==> src/rtl/uart_receiver.sv <==
// rtl/uart_receiver.sv - 8N1 UART receiver with oversampled mid-bit sampling
// Start glitches are rejected at the start-bit midpoint; a low stop bit parks the FSM in BREAK until the line idles.
module uart_receiver #(
  parameter int DATA_BITS  = 8,
  parameter int OVERSAMPLE = 16
) (
  input  logic                 baud_clk,
  input  logic                 reset,
  input  logic                 rx,
  output logic [DATA_BITS-1:0] Data,
  output logic                 valid,
  output logic                 frame_error,
  output logic                 busy
);

  localparam int CNT_W = $clog2(OVERSAMPLE);
  localparam int IDX_W = (DATA_BITS > 1) ? $clog2(DATA_BITS) : 1;
  localparam logic [CNT_W-1:0] CNT_HALF = CNT_W'(OVERSAMPLE / 2 - 1);
  localparam logic [CNT_W-1:0] CNT_LAST = CNT_W'(OVERSAMPLE - 1);
  localparam logic [IDX_W-1:0] IDX_LAST = IDX_W'(DATA_BITS - 1);

  typedef enum logic [2:0] {
    S_IDLE,
    S_START,
    S_DATA,
    S_STOP,
    S_BREAK
  } state_t;

  state_t               state_q;
  logic                 rx_meta_q;
  logic                 rx_s_q;
  logic [CNT_W-1:0]     cnt_q;
  logic [IDX_W-1:0]     idx_q;
  logic [DATA_BITS-1:0] shift_q;
  logic [DATA_BITS-1:0] data_q;
  logic                 valid_q;
  logic                 frame_error_q;
  logic                 busy_q;

  always_ff @(posedge baud_clk) begin
    if (reset) begin
      state_q       <= S_IDLE;
      rx_meta_q     <= 1'b1;
      rx_s_q        <= 1'b1;
      cnt_q         <= '0;
      idx_q         <= '0;
      shift_q       <= '0;
      data_q        <= '0;
      valid_q       <= 1'b0;
      frame_error_q <= 1'b0;
      busy_q        <= 1'b0;
    end else begin
      rx_meta_q     <= rx;
      rx_s_q        <= rx_meta_q;
      valid_q       <= 1'b0;
      frame_error_q <= 1'b0;
      // busy_q tracks the next state so it matches state_q on every cycle
      case (state_q)
        S_IDLE: begin
          cnt_q <= '0;
          if (!rx_s_q) begin
            state_q <= S_START;
            busy_q  <= 1'b1;
          end
        end
        S_START: begin
          if (cnt_q == CNT_HALF) begin
            cnt_q <= '0;
            idx_q <= '0;
            if (!rx_s_q) begin
              state_q <= S_DATA;
            end else begin
              state_q <= S_IDLE;
              busy_q  <= 1'b0;
            end
          end else begin
            cnt_q <= cnt_q + 1'b1;
          end
        end
        S_DATA: begin
          if (cnt_q == CNT_LAST) begin
            cnt_q          <= '0;
            shift_q[idx_q] <= rx_s_q;
            if (idx_q == IDX_LAST) begin
              idx_q   <= '0;
              state_q <= S_STOP;
            end else begin
              idx_q <= idx_q + 1'b1;
            end
          end else begin
            cnt_q <= cnt_q + 1'b1;
          end
        end
        S_STOP: begin
          if (cnt_q == CNT_LAST) begin
            cnt_q  <= '0;
            data_q <= shift_q;
            if (rx_s_q) begin
              valid_q <= 1'b1;
              state_q <= S_IDLE;
              busy_q  <= 1'b0;
            end else begin
              frame_error_q <= 1'b1;
              state_q       <= S_BREAK;
            end
          end else begin
            cnt_q <= cnt_q + 1'b1;
          end
        end
        S_BREAK: begin
          if (rx_s_q) begin
            state_q <= S_IDLE;
            busy_q  <= 1'b0;
          end
        end
        default: begin
          state_q <= S_IDLE;
          busy_q  <= 1'b0;
        end
      endcase
    end
  end

  assign Data        = data_q;
  assign valid       = valid_q;
  assign frame_error = frame_error_q;
  assign busy        = busy_q;

endmodule

==> config.mk <==
export PLATFORM = ihp-sg13g2
export DESIGN_NAME = uart_receiver
export DESIGN_NICKNAME = d
export VERILOG_FILES = /design/src/rtl/uart_receiver.sv
export SDC_FILE = /design/constraint.sdc
export NUM_CORES = 1
export LEC_CHECK = 0
export BUFFER_PORTS_ARGS = -buffer_cell sg13g2_buf_4
export CAP_MARGIN = 20
export CELL_PAD_IN_SITES_DETAIL_PLACEMENT = 0
export CELL_PAD_IN_SITES_GLOBAL_PLACEMENT = 1
export CORE_ASPECT_RATIO = 1.25
export CORE_MARGIN = 20
export CORE_UTILIZATION = 40
export DETAILED_ROUTE_END_ITERATION = 7
export PLACE_DENSITY = 0.74
export SLEW_MARGIN = 0
export SYNTH_ARGS = -nofsm -noshare
export SYNTH_HDL_FRONTEND = slang
export SYNTH_SLANG_ARGS = --single-unit
==> constraint.sdc <==
create_clock -name baud_clk -period 1.53 [get_ports baud_clk]
set_clock_uncertainty 0.15 [all_clocks]
set_input_delay 0.153 -clock baud_clk [delete_from_list [all_inputs] [get_ports baud_clk]]
set_output_delay 0.153 -clock baud_clk [all_outputs]
set_load 0.1 [all_outputs]
==> impl.org, run 1 <==
** Outcome
- The flow ran to the end, and the final reports show no timing, DRC or antenna violations.

** Synth
- Largest family of logic cells by synthesized area :: simple AND/OR/NAND/NOR gates
- The netlist uses 26 different library cells.
- Yosys top cell area share :: 52.1%
- Library cell occupying the most area in the post-synthesis netlist :: dfrbpq_1
- After synthesis the netlist holds a flip-flop and latch count of 31.
- Summing the areas of all xor and xnor instances in the mapped netlist gives 0.498% of the synthesized area.
- The synthesized netlist occupies a cell area of 2920 um^2.
- Post-synthesis simple-gate area fraction :: 24.3%
- Mean instance size in the synthesized netlist :: 17.9 um^2
- For this run, the number of Yosys warnings is 1.
- The share of the Yosys chip area taken by registers is 52.1%.
- Ranked by total cell area, the synthesized netlist is headed by dfrbpq_1 (52%), mux2_1 (12%), nor2b_1 (6.8%).
- Complex-gate fraction of the synthesized area :: 6.03%
- Synthesized netlist cell count :: 163
- Share of synthesized area spent on multiplexers :: 11.8%

** STA
- The final number of max-transition violations is 0.
- The count of final hold-check violations came to 0.
- Pins over their fanout limit :: 0
- Setup repair after global routing missed its margin :: false
- The worst path needs 1.34 ns of the cycle, external delays included.
- In this run the tightest slew margin relative to its limit is 91.0%.
- In the final timing run, aggregate negative setup slack is 0 ns.
- Setup violations remaining at the end of the flow were counted as 0.
- Period utilization :: 87.5%
- At the pin with the least slew margin, the transition time is 0.225 ns.
- Hold is met by 0.139 ns.
- Max frequency :: 0.747 GHz

** Pwr
- Of the total power, the clock network draws 25.6%.
- Per report_power, the sequential group accounts for 71.0% of the total.
- Power, Total :: 0.00155 W
- Leakage component of the power :: 228 nW
- The internal power of the cells totals 0.00133 W.
- Dividing total power by cell area gives a power density of 444 nW/um^2.
- Per report_power, the combinational group accounts for 3.4% of the total.
- Max VDD drop :: 3.95 mV
- Net switching share of the total power :: 14.0%
- For this design the total switching power over the nets is 0.000217 W.

** Worst setup path
- Startpoint Class :: register
- The setup check on the worst reg-to-reg path leaves a slack of 0.19 ns.
- Setup crit end kind :: register
- Critical path class :: register to register
- In this run the worst path has a maximum fanout of 7.
- Data on the critical path is required at its endpoint by 1.48 ns.
- Data on the critical path arrives at its endpoint at 1.29 ns.

** Placed design
- The count of buffers added on input and output ports is 13.
- At the end of routability-driven placement, the weighted congestion stood at 0.493.
- After detailed placement, the total cell area comes to 3320 um^2.
- Hpwl dp :: 3560 um

** Floorplanning
- Ports placed on the boundary :: 14
- The initial utilization of the core area, before any placement, comes to 42.4%.
- In this run the horizontal extent of the chip is 116 um.
- From bottom edge to top edge, the die measures 135 um.
- The flow inserted 0 tap cells.
- Area of the core :: 6880 um^2
- Num rows :: 24
- The die covers 15800 um^2.

** Drt
- In the routed design, unresolved DRC markers number 0.
- After detailed routing, the average wire length per cell comes to 20.1 um.
- The final layout contains routed wiring with a total length of 4480 um.
- Final antenna-violating net count :: 0
- The detailed router placed 1204 vias in this run.
- Vias per Instance :: 5.40
- DRC marker count from the first detailed-route iteration :: 65
- Before antenna repair, the detailed router went through 4 iterations.

** Clocking
- TritonCTS built the clock tree.
- Htree depth :: 3
- Root Buffer :: buf_4
- Total CTS buffers :: 9
- Counting every sink on the clock net gives 31.
- Clock-pin slew was measured on the worst setup and hold paths at 0.04 ns.
- In this run the deepest clock path goes through 2 buffers.
- CTS resizes :: 0
- For the worst-skew pair, the clock arrives at the later sink with an insertion delay of 0.22 ns.

** Layout
- Total of fill cells in the finished design :: 392
- Area growth from synthesis to final layout :: 19.6%
- Across the whole layout, storage elements account for 1520 um^2.
- The post-route netlist has 11.2% of its cells at a drive strength greater than 1.
- Final #Nets :: 227
- The multi-input combinational cells in the finished layout cover a total of 1240 um^2.
- Post-layout util :: 50.7%
- Diodes inserted :: 0
- Finished layout cell area :: 3490 um^2

** GRT
- The via count of the first global-routing pass is 1188.
- Final global-route overflow total :: 0
- Global routing used 4.44% of the available tracks across all layers.
- The first global-routing pass estimated 7320 um of wire.
- Initial antenna violation count :: 0
- Entering global routing, the biggest net connects 9 pins.

** Job
- The tool flagged a number of max-cap violations equal to 0.

** Min path
- Min-Delay Path Class :: register to register
layout by cell type (no fill, tap or decap):
cell type / netlist / layout
nor3_1: 8 / 8
nor2b_1: 22 / 22
mux2_1: 19 / 19
tiehi: 1 / 31
nand3_1: 4 / 4
nand4_1: 3 / 3
buf_1: 6 / 14
nand2_1: 11 / 11
a22oi_1: 2 / 2
or3_1: 1 / 1
nor2_1: 7 / 7
a21oi_1: 10 / 10
o21ai_1: 7 / 7
and4_1: 1 / 1
nor4_2: 2 / 2
or2_1: 4 / 4
or4_1: 2 / 2
inv_1: 6 / 7
nand2b_1: 6 / 6
xor2_1: 1 / 1
dlygate4sd3_1: 0 / 2
and2_1: 4 / 4
buf_2: 1 / 1
buf_4: 1 / 22
nor4_1: 1 / 1
dfrbpq_1: 31 / 31
synth_stat cells (all sizes together):
cell type   n
nor2        7
xor2        1
nor4        3
mux2       19
buf        10
nand2b      6
and2        4
nand2      11
inv         6
a21oi      10
or4         2
nand4       3
nand3       4
nor2b      22
tiehi       1
and4        1
nor3        8
dfrbpq     31
or3         1
a22oi       2
or2         4
o21ai       7
worst max-delay path, cell delays in order, from the launching register on:
cell,delay [ns]
dfrbpq_1,0.24
and4_1,0.23
nand4_1,0.15
buf_1,0.18
mux2_1,0.16
nor2b_1,0.10
final cells by class:
class	count	area share, %
sequential	31	43.5
multi-input combinational	115	35.7
timing repair buffer	30	9.52
tie	31	6.45
clock buffer	9	3.74
inverter	6	0.936
clock inverter	1	0.156
registers in the layout, indices dropped and copies added (netlist names):
register / cells
busy: 1
state_q: 3
Data: 8
valid: 1
idx_q: 3
frame_error: 1
cnt_q: 4
shift_q: 8
rx_s_q: 1
rx_meta_q: 1
stage by stage:
stage          instances  worst slack (ns)
2_1_floorplan        193             0.308
3_3_place_gp         211             0.209
3_5_place_dp         211             0.183
4_1_cts              223             0.170
5_1_grt              223            0.0638
6_report             223             0.191
final timing paths:
| check | from | endpoint | depth (start not counted) |
|---|---|---|---|
| max | cnt_q[2] | Data[0] | 5 |
| min reg2reg | rx_meta_q | rx_s_q | 1 |
| min | rx_meta_q | rx_s_q | 1 |
| max reg2reg | cnt_q[2] | Data[0] | 5 |
per-layer routing:
layer   track usage (%)  wire, um  vias up
Metal1                -         -      666
Metal2             12.5      2730      516
Metal5                0         0        -
Metal4                0        86        0
Metal3             6.22      1660       22
what timing repair did:
item | 4_1_cts | 5_1_grt
hold buffers | 2 | 0
setup buffers | 0 | 0
endpoints found under the hold margin | 6 | 0
power groups by stage:
stage / clock [W] / sequential (W) / combinational, W
6_report: 0.000397 / 0.00110 / 0.0000527
5_1_grt: 0.000451 / 0.00110 / 0.0000592
4_1_cts: 0.000414 / 0.00110 / 0.0000520
3_5_place_dp: 0 / 0.00111 / 0.0000487
3_3_place_gp: 0 / 0.00111 / 0.0000478
2_1_floorplan: 0 / 0.00112 / 0.0000320
cell families (layout without fill, tap and decap cells):
kind of cell,count (synthesis),in the layout
xor gates and xnor gates,1,1
and+or+nand+nor,76,76
AOI/OAI and AO/OA,19,19
DFF,31,31
buffers and inverters,16,46
other,1,31
muxes,19,19
No activity file was read; power rests on OpenSTA's default activity.
==> run 2, diff against run 1 <==
Settings changed: BUFFER_PORTS_ARGS -buffer_cell sg13g2_buf_4 to unset, DONT_BUFFER_PORTS set to 1, PLACE_DENSITY 0.74 to 0.71.
==> run 2 against run 1 <==
Cell area is 3.6% lower. Maximum frequency is 1.6% lower. Largest cell class unchanged. Worst hold slack worse by 0.12 ns. Combinational power is 4.9% lower. Setup slack worse by 0.022 ns. Total power is 0.25% higher. Critical path type unchanged. Critical endpoint is now idx_q[1].
==> impl.org, run 2 (synthesis gave the netlist of run 1 again) <==
** Clocking
- Clock net sink count :: 31 (unchanged)
- The number of buffers added by the clock tree synthesis step was 9 (unchanged).
- TritonCTS built the clock tree.
- Setup Buffers After CTS :: 0 (unchanged)
- The root buffer cell chosen for the clock tree is buf_4.
- Worst-skew pair later-pin latency :: 0.22 ns (about the same)
- Buffer depth of the longest clock path :: 2 (unchanged)
- The clock slew seen by the registers of the worst setup and hold paths came to 0.04 ns (about the same).
- Htree depth :: 3 (unchanged)

** Pwr
- The leakage power total came to 230 nW (+0.71%).
- Reported net switching power :: 0.000224 W (+3.3%)
- The switching share of power was 14.4% (+0.42 points).
- Internal power consumption :: 0.00133 W (-0.25%)
- Areal power density over the cells :: 462 nW/um^2 (+4.0%)
- The power share of the sequential group is 70.8% (-0.2 points).
- Combinational fraction of design power :: 3.2% (-0.2 points)
- Max VDD drop :: 12.6 mV (+220%)
- The clock network power share came to 26.0% (+0.4 points).

** Worst setup path
- Critical path data arrival time :: 1.32 ns (+0.03 ns)
- The worst setup path is captured at a register.
- Maximum fanout encountered on the critical timing path :: 7 (unchanged)
- On the critical path, the stage with the largest delay is an instance of nand3_1.
- The required time reported for the critical path endpoint was 1.49 ns (about the same).
- The critical path in this run is classified as register to register.
- Critical path's largest stage delay :: 0.22 ns (-0.02 ns)
- STA classifies the critical path startpoint as a register.
- Series of cell instances along the critical path :: buf_1 -> nand3_1 -> nand2b_1 -> nor3_1 -> mux2_1

** Placed design
- The routability-driven placement congestion ratio is 0.504 (+2.3%).
- Port buffer count :: 0 (-13)
- The total instance count after detailed placement came to 202 (-4.3%).
- Hpwl dp :: 3260 um (-8.5%)

** STA
- The transition time at the pin with the least slew margin is 0.424 ns (+0.199 ns).
- Max Slew Vio Count :: 0 (unchanged)
- Final setup TNS :: 0 ns (unchanged)
- The share of the clock period used by the worst path after layout is 89.0% (+1.4 points).
- Clock period minus worst slack :: 1.36 ns (+0.0221 ns)
- The normalized max-slew margin came to 83.1% (-7.9 points).
- The maximum clock rate was 0.734 GHz (-1.6%).
- The number of failing setup endpoints in the final timing report is 0 (unchanged).
- The max-fanout violation count came to 0 (unchanged).
- Setup repair after global routing left no endpoint under its margin.
- The count of final hold-check violations came to 0 (unchanged).

** Layout
- Diodes inserted :: 0 (unchanged)
- The proportion of layout cells with a drive suffix above 1 came to 5.02% (-6.2 points).
- Most frequent cells in the layout :: dfrbpq_1 (31), tiehi (31), buf_1 (24)
- The area growth from synthesis to layout is 15.3%.
- The number of non-filler instances in the completed layout is 219 (-1.8%).
- The post-route core utilization came to 48.9% (-1.8 points).
- The net count reported at finish came to 223 (-1.8%).

** Floorplanning
- The die boundary height is 135 um (unchanged).
- The x dimension of the die is 116 um (unchanged).
- Num rows :: 24 (unchanged)
- Area of the core :: 6880 um^2 (unchanged)
- The number of top-level design ports is 14 (unchanged).
- Tapcells inserted :: 0 (unchanged)
- The effective utilization at floorplan is 42.4% (unchanged).
- Die ar. :: 15800 um^2 (unchanged)

** Job
- Count of maximum capacitance violations :: 0 (unchanged)

** GRT
- GR Util All Layers :: 4.35% (-0.098 points)
- Initial antenna violation count :: 0 (unchanged)
- Pin count of the biggest net entering global routing :: 31 (+22)
- Final global-route overflow total :: 0 (unchanged)
- Vias in the first global route :: 1186 (-0.17%)
- Global-route wire length before repair :: 7260 um (-0.79%)

** Drt
- The post-route antenna net violation count was 0 (unchanged).
- The routed wire length came to 4540 um (+1.4%).
- Average detailed-routed wire length per instance :: 20.7 um (+3.3%)
- Count of unresolved DRC violations after routing :: 0 (unchanged)
- Vias per Instance :: 5.42 (+0.30%)
- The number of vias in the routed layout came to 1186 (-1.5%).
- DRC marker count from the first detailed-route iteration :: 34 (-48%)
- The first-pass detailed-route iteration total came to 4 (unchanged).

** Outcome
- The run finished with clean final reports.

** Min path
- The worst hold path belongs to the class primary input to register.
-- run 2: final timing paths --
| kind | startpoint | to | slack, ns | cells past startpoint |
|---|---|---|---|---|
| max | cnt_q[0] | idx_q[1] | 0.17 | 5 |
| min | reset | idx_q[1] | 0.02 | 3 |
| min reg2reg | rx_meta_q | rx_s_q | 0.14 | 1 |
| max reg2reg | cnt_q[0] | idx_q[1] | 0.17 | 5 |
-- run 2: layer usage --
| layer | routed length [um] | track usage (%) | share of wire, % |
|---|---|---|---|
| Metal2 | 2650 | 12.3 | 58 |
| Metal5 | 0 | 0 | 0 |
| Metal3 | 1750 | 6.04 | 39 |
| Metal4 | 141 | 0 | 3.1 |
-- run 2: per-stage QoR --
step	hold WS [ns]	setup WS [ns]	area, um^2	total power, W
floorplan	0.108	0.308	3140	0.00115
global placement	0.0742	0.193	3160	0.00115
detailed placement	0.0745	0.201	3160	0.00115
CTS	0.0159	0.152	3330	0.00157
global route	0.0113	0.0689	3360	0.00161
finish	0.0217	0.169	3360	0.00155
-- run 2: worst max-delay path: cells and delay by family (launching register included) --
kind / cells / cell delay (ns)
buffers and inverters: 1 / 0.14
multiplexers: 1 / 0.18
flip-flops: 1 / 0.19
AND/OR/NAND/NOR: 3 / 0.58
-- run 2: area by class of cell --
class / instances / area [um^2]
multi-input cells: 115 / 1240
flip-flops and latches: 31 / 1520
clock inverters: 1 / 5.44
fillers: 417 / 3520
repair buffers: 26 / 207
inverters: 6 / 32.7
tie cells: 31 / 225
clock buffers: 9 / 131
-- run 2: power groups by stage --
stage | logic (W) | clock network [W] | registers, W
floorplan | 0.0000320 | 0 | 0.00112
CTS | 0.0000461 | 0.000421 | 0.00110
global route | 0.0000564 | 0.000452 | 0.00110
finish | 0.0000501 | 0.000404 | 0.00110
global placement | 0.0000361 | 0 | 0.00111
detailed placement | 0.0000361 | 0 | 0.00111
-- run 2: repair_timing --
| action | CTS | global route |
|---|---|---|
| hold endpoints to repair | 30 | 0 |
| gates resized for setup | 0 | 0 |
| hold buffers | 2 | 0 |
==> run 3, diff against run 2 <==
==> constraint.sdc (replaced) <==
create_clock -name baud_clk -period 1.53 [get_ports baud_clk]
set_clock_uncertainty 0.15 [all_clocks]
set_input_delay 0 -clock baud_clk [delete_from_list [all_inputs] [get_ports baud_clk]]
set_output_delay 0 -clock baud_clk [all_outputs]
set_load 0.1 [all_outputs]
==> run 3 against run 2 <==
Total power is 0.11% lower. Highest routed layer unchanged. Die area unchanged. Worst hold slack gained 0.074 ns. First-iteration DRC count is 82% higher. Critical path depth is the same. Global-route usage about the same. Largest power group unchanged. Sequential share of layout area stayed put.
==> impl.org, run 3 (synthesis gave the netlist of run 1 again) <==
** Outcome
- The flow ran to the end, and the final reports show no timing, DRC or antenna violations.

** Worst setup path
- Worst reg2reg path endpoint :: idx_q[1]
- The worst setup path is launched from a register.
- Setup crit start :: cnt_q[0]
- The logic depth of the worst register-to-register path was 5 (unchanged).
- The worst setup path is captured at a register.
- Maximum fanout encountered on the critical timing path :: 7 (unchanged)
- In this run the worst setup path terminates at idx_q[1].
- The arrival time at the worst endpoint came to 1.31 ns (about the same).
- In this run the critical register-to-register path is launched from cnt_q[0].
- Register-to-register setup slack :: 0.17 ns (about the same)
- The total number of cells along the worst setup path came to 5 (unchanged).
- Cell with the largest stage delay on the worst path :: nand3_1
- Critical path's largest stage delay :: 0.22 ns (about the same)
- Buffers and inverters on the worst path :: 1 (unchanged)
- The required time reported for the critical path endpoint is 1.49 ns (about the same).
- Kind of cell with the highest combined delay on the critical path :: simple AND/OR/NAND/NOR gates
- The critical path goes through buf_1 -> nand3_1 -> nand2b_1 -> nor3_1 -> mux2_1.
- Critical path class :: register to register

** Min path
- The tightest min-delay check is of the primary input to register type.
- The count of cells along the worst hold path came to 2 (-1).

** STA
- Setup repair after global routing missed its margin :: false
- The share of the clock period used by the worst path after layout was 88.7% (-0.27 points).
- Finish-stage setup viols :: 0 (unchanged)
- The maximum clock rate came to 0.737 GHz (+0.30%).
- Slew HR :: 83.1% (about the same)
- The setup TNS came to 0 ns (unchanged).
- Final setup slack of the worst path :: 0.173 ns (+0.00406 ns)
- Clock period minus worst slack :: 1.36 ns (-0.00406 ns)
- The transition time at the pin with the least slew margin came to 0.424 ns (-0.00000334 ns).
- Final Hold Violating Endpoints :: 0 (unchanged)
- Pins over their fanout limit :: 0 (unchanged)
- Max Slew Vio Count :: 0 (unchanged)

** Placed design
- The worst-case setup slack after placement is 0.201 ns (unchanged).
- The count of input and output buffers came to 0 (unchanged).
- Hpwl dp :: 3260 um (unchanged)
- Weighted congestion at the end of routability-driven global placement :: 0.504 (unchanged)

** Clocking
- The number of H-tree branching levels came to 3 (unchanged).
- The maximum number of buffers from clock root to sink is 2 (unchanged).
- The clock latency on the worst-skew pair came to 0.22 ns (about the same).
- The count of clock tree sinks is 31 (unchanged).
- CTS resizes :: 0 (unchanged)
- CTS placed an instance of buf_4 at the clock tree root.
- Hold buffers post-CTS :: 2 (unchanged)
- CTS clock-pin slew for the worst setup and hold paths :: 0.04 ns (about the same)
- TritonCTS built the clock tree.
- Setup Buffers After CTS :: 0 (unchanged)
- Total CTS buffers :: 9 (unchanged)

** Floorplanning
- Starting utilization of the core area :: 42.4% (unchanged)
- Num rows :: 24 (unchanged)
- Die ar. :: 15800 um^2 (unchanged)
- The x dimension of the die is 116 um (unchanged).
- The number of well taps was 0 (unchanged).
- Area of the core :: 6880 um^2 (unchanged)
- Ports placed on the boundary :: 14 (unchanged)
- The die boundary height came to 135 um (unchanged).

** Drt
- Average detailed-routed wire length per instance :: 20.4 um (-1.5%)
- The violation count after the first detailed-route iteration came to 62 (+82%).
- Vias per Instance :: 5.44 (+0.51%)
- The final routed DRC violation total is 0 (unchanged).
- Final wirelength :: 4470 um (-1.5%)
- The post-route antenna net violation count came to 0 (unchanged).
- The number of vias in the routed layout was 1192 (+0.51%).
- The first-pass detailed-route iteration total was 4 (unchanged).

** GRT
- The global route total overflow is 0 (unchanged).
- Pin count of the biggest net entering global routing :: 32 (+3.2%)
- The via count of the first global-routing pass is 1186 (unchanged).
- Initial antenna violation count :: 0 (unchanged)
- Global-route wire length before repair :: 7190 um (-0.90%)
- The overall global routing resource usage was 4.30% (-0.046 points).

** Layout
- The library cells used most frequently in the layout, excluding fill and tap cells, are dfrbpq_1 (31), tiehi (31), buf_1 (24).
- Fraction of layout cells with a size suffix above 1 :: 5.02% (unchanged)
- The count of antenna diodes in the layout was 0 (unchanged).
- Area growth from synthesis to final layout :: 15.3% (unchanged)
- Total of fill cells in the finished design :: 417 (unchanged)
- The net count reported at finish was 223 (unchanged).

** Pwr
- The leakage power total was 230 nW (unchanged).
- The power per unit of standard cell area is 461 nW/um^2 (-0.11%).
- The highest ir drop seen on vdd is 12.5 mV (-0.70%).

** Job
- Count of maximum capacitance violations :: 0 (unchanged)
==> run 3: how the worst min path moves through the flow <==
stage | start | endpoint | slack (ns)
CTS | rx | rx_meta_q | 0.09
detailed placement | reset | idx_q[0] | -0.08
global route | rx | rx_meta_q | 0.08
global placement | reset | cnt_q[2] | -0.08
floorplan | rx | rx_meta_q | -0.04
finish | rx | rx_meta_q | 0.1
==> run 3: per-stage QoR <==
step	hold slack [ns]	instances	area, um^2	total power [W]	utilization, %
global route	0.0754	219	3360	0.00161	48.9
floorplan	-0.0448	193	3140	0.00115	-
global placement	-0.0788	202	3160	0.00115	45.9
detailed placement	-0.0785	202	3160	0.00115	45.9
CTS	0.0882	214	3330	0.00157	48.4
finish	0.0953	219	3360	0.00155	48.9
==> run 3: layout make-up <==
type                            count  area (um^2)  area share, %
Tie cell                           31          225           6.69
Clock buffer                        9          131           3.88
Sequential cell                    31         1520           45.1
Timing Repair Buffer               26          207           6.15
Inverter                            6         32.7          0.971
Clock inverter                      1         5.44          0.162
Multi-Input combinational cell    115         1240           37.0
==> run 3: power by group <==
part,internal [W],switching [W]
Clock,0.000216,0.000186
Sequential,0.00110,0.00000205
Combinational,0.0000155,0.0000347
Total,0.00133,0.000222
==> run 3: per-layer routing <==
metal	up-vias	wire, um	track usage, %
Metal1	662	-	-
Metal2	498	2560	12.0
Metal3	32	1760	6.09
Metal4	0	160	0
Metal5	-	0	0
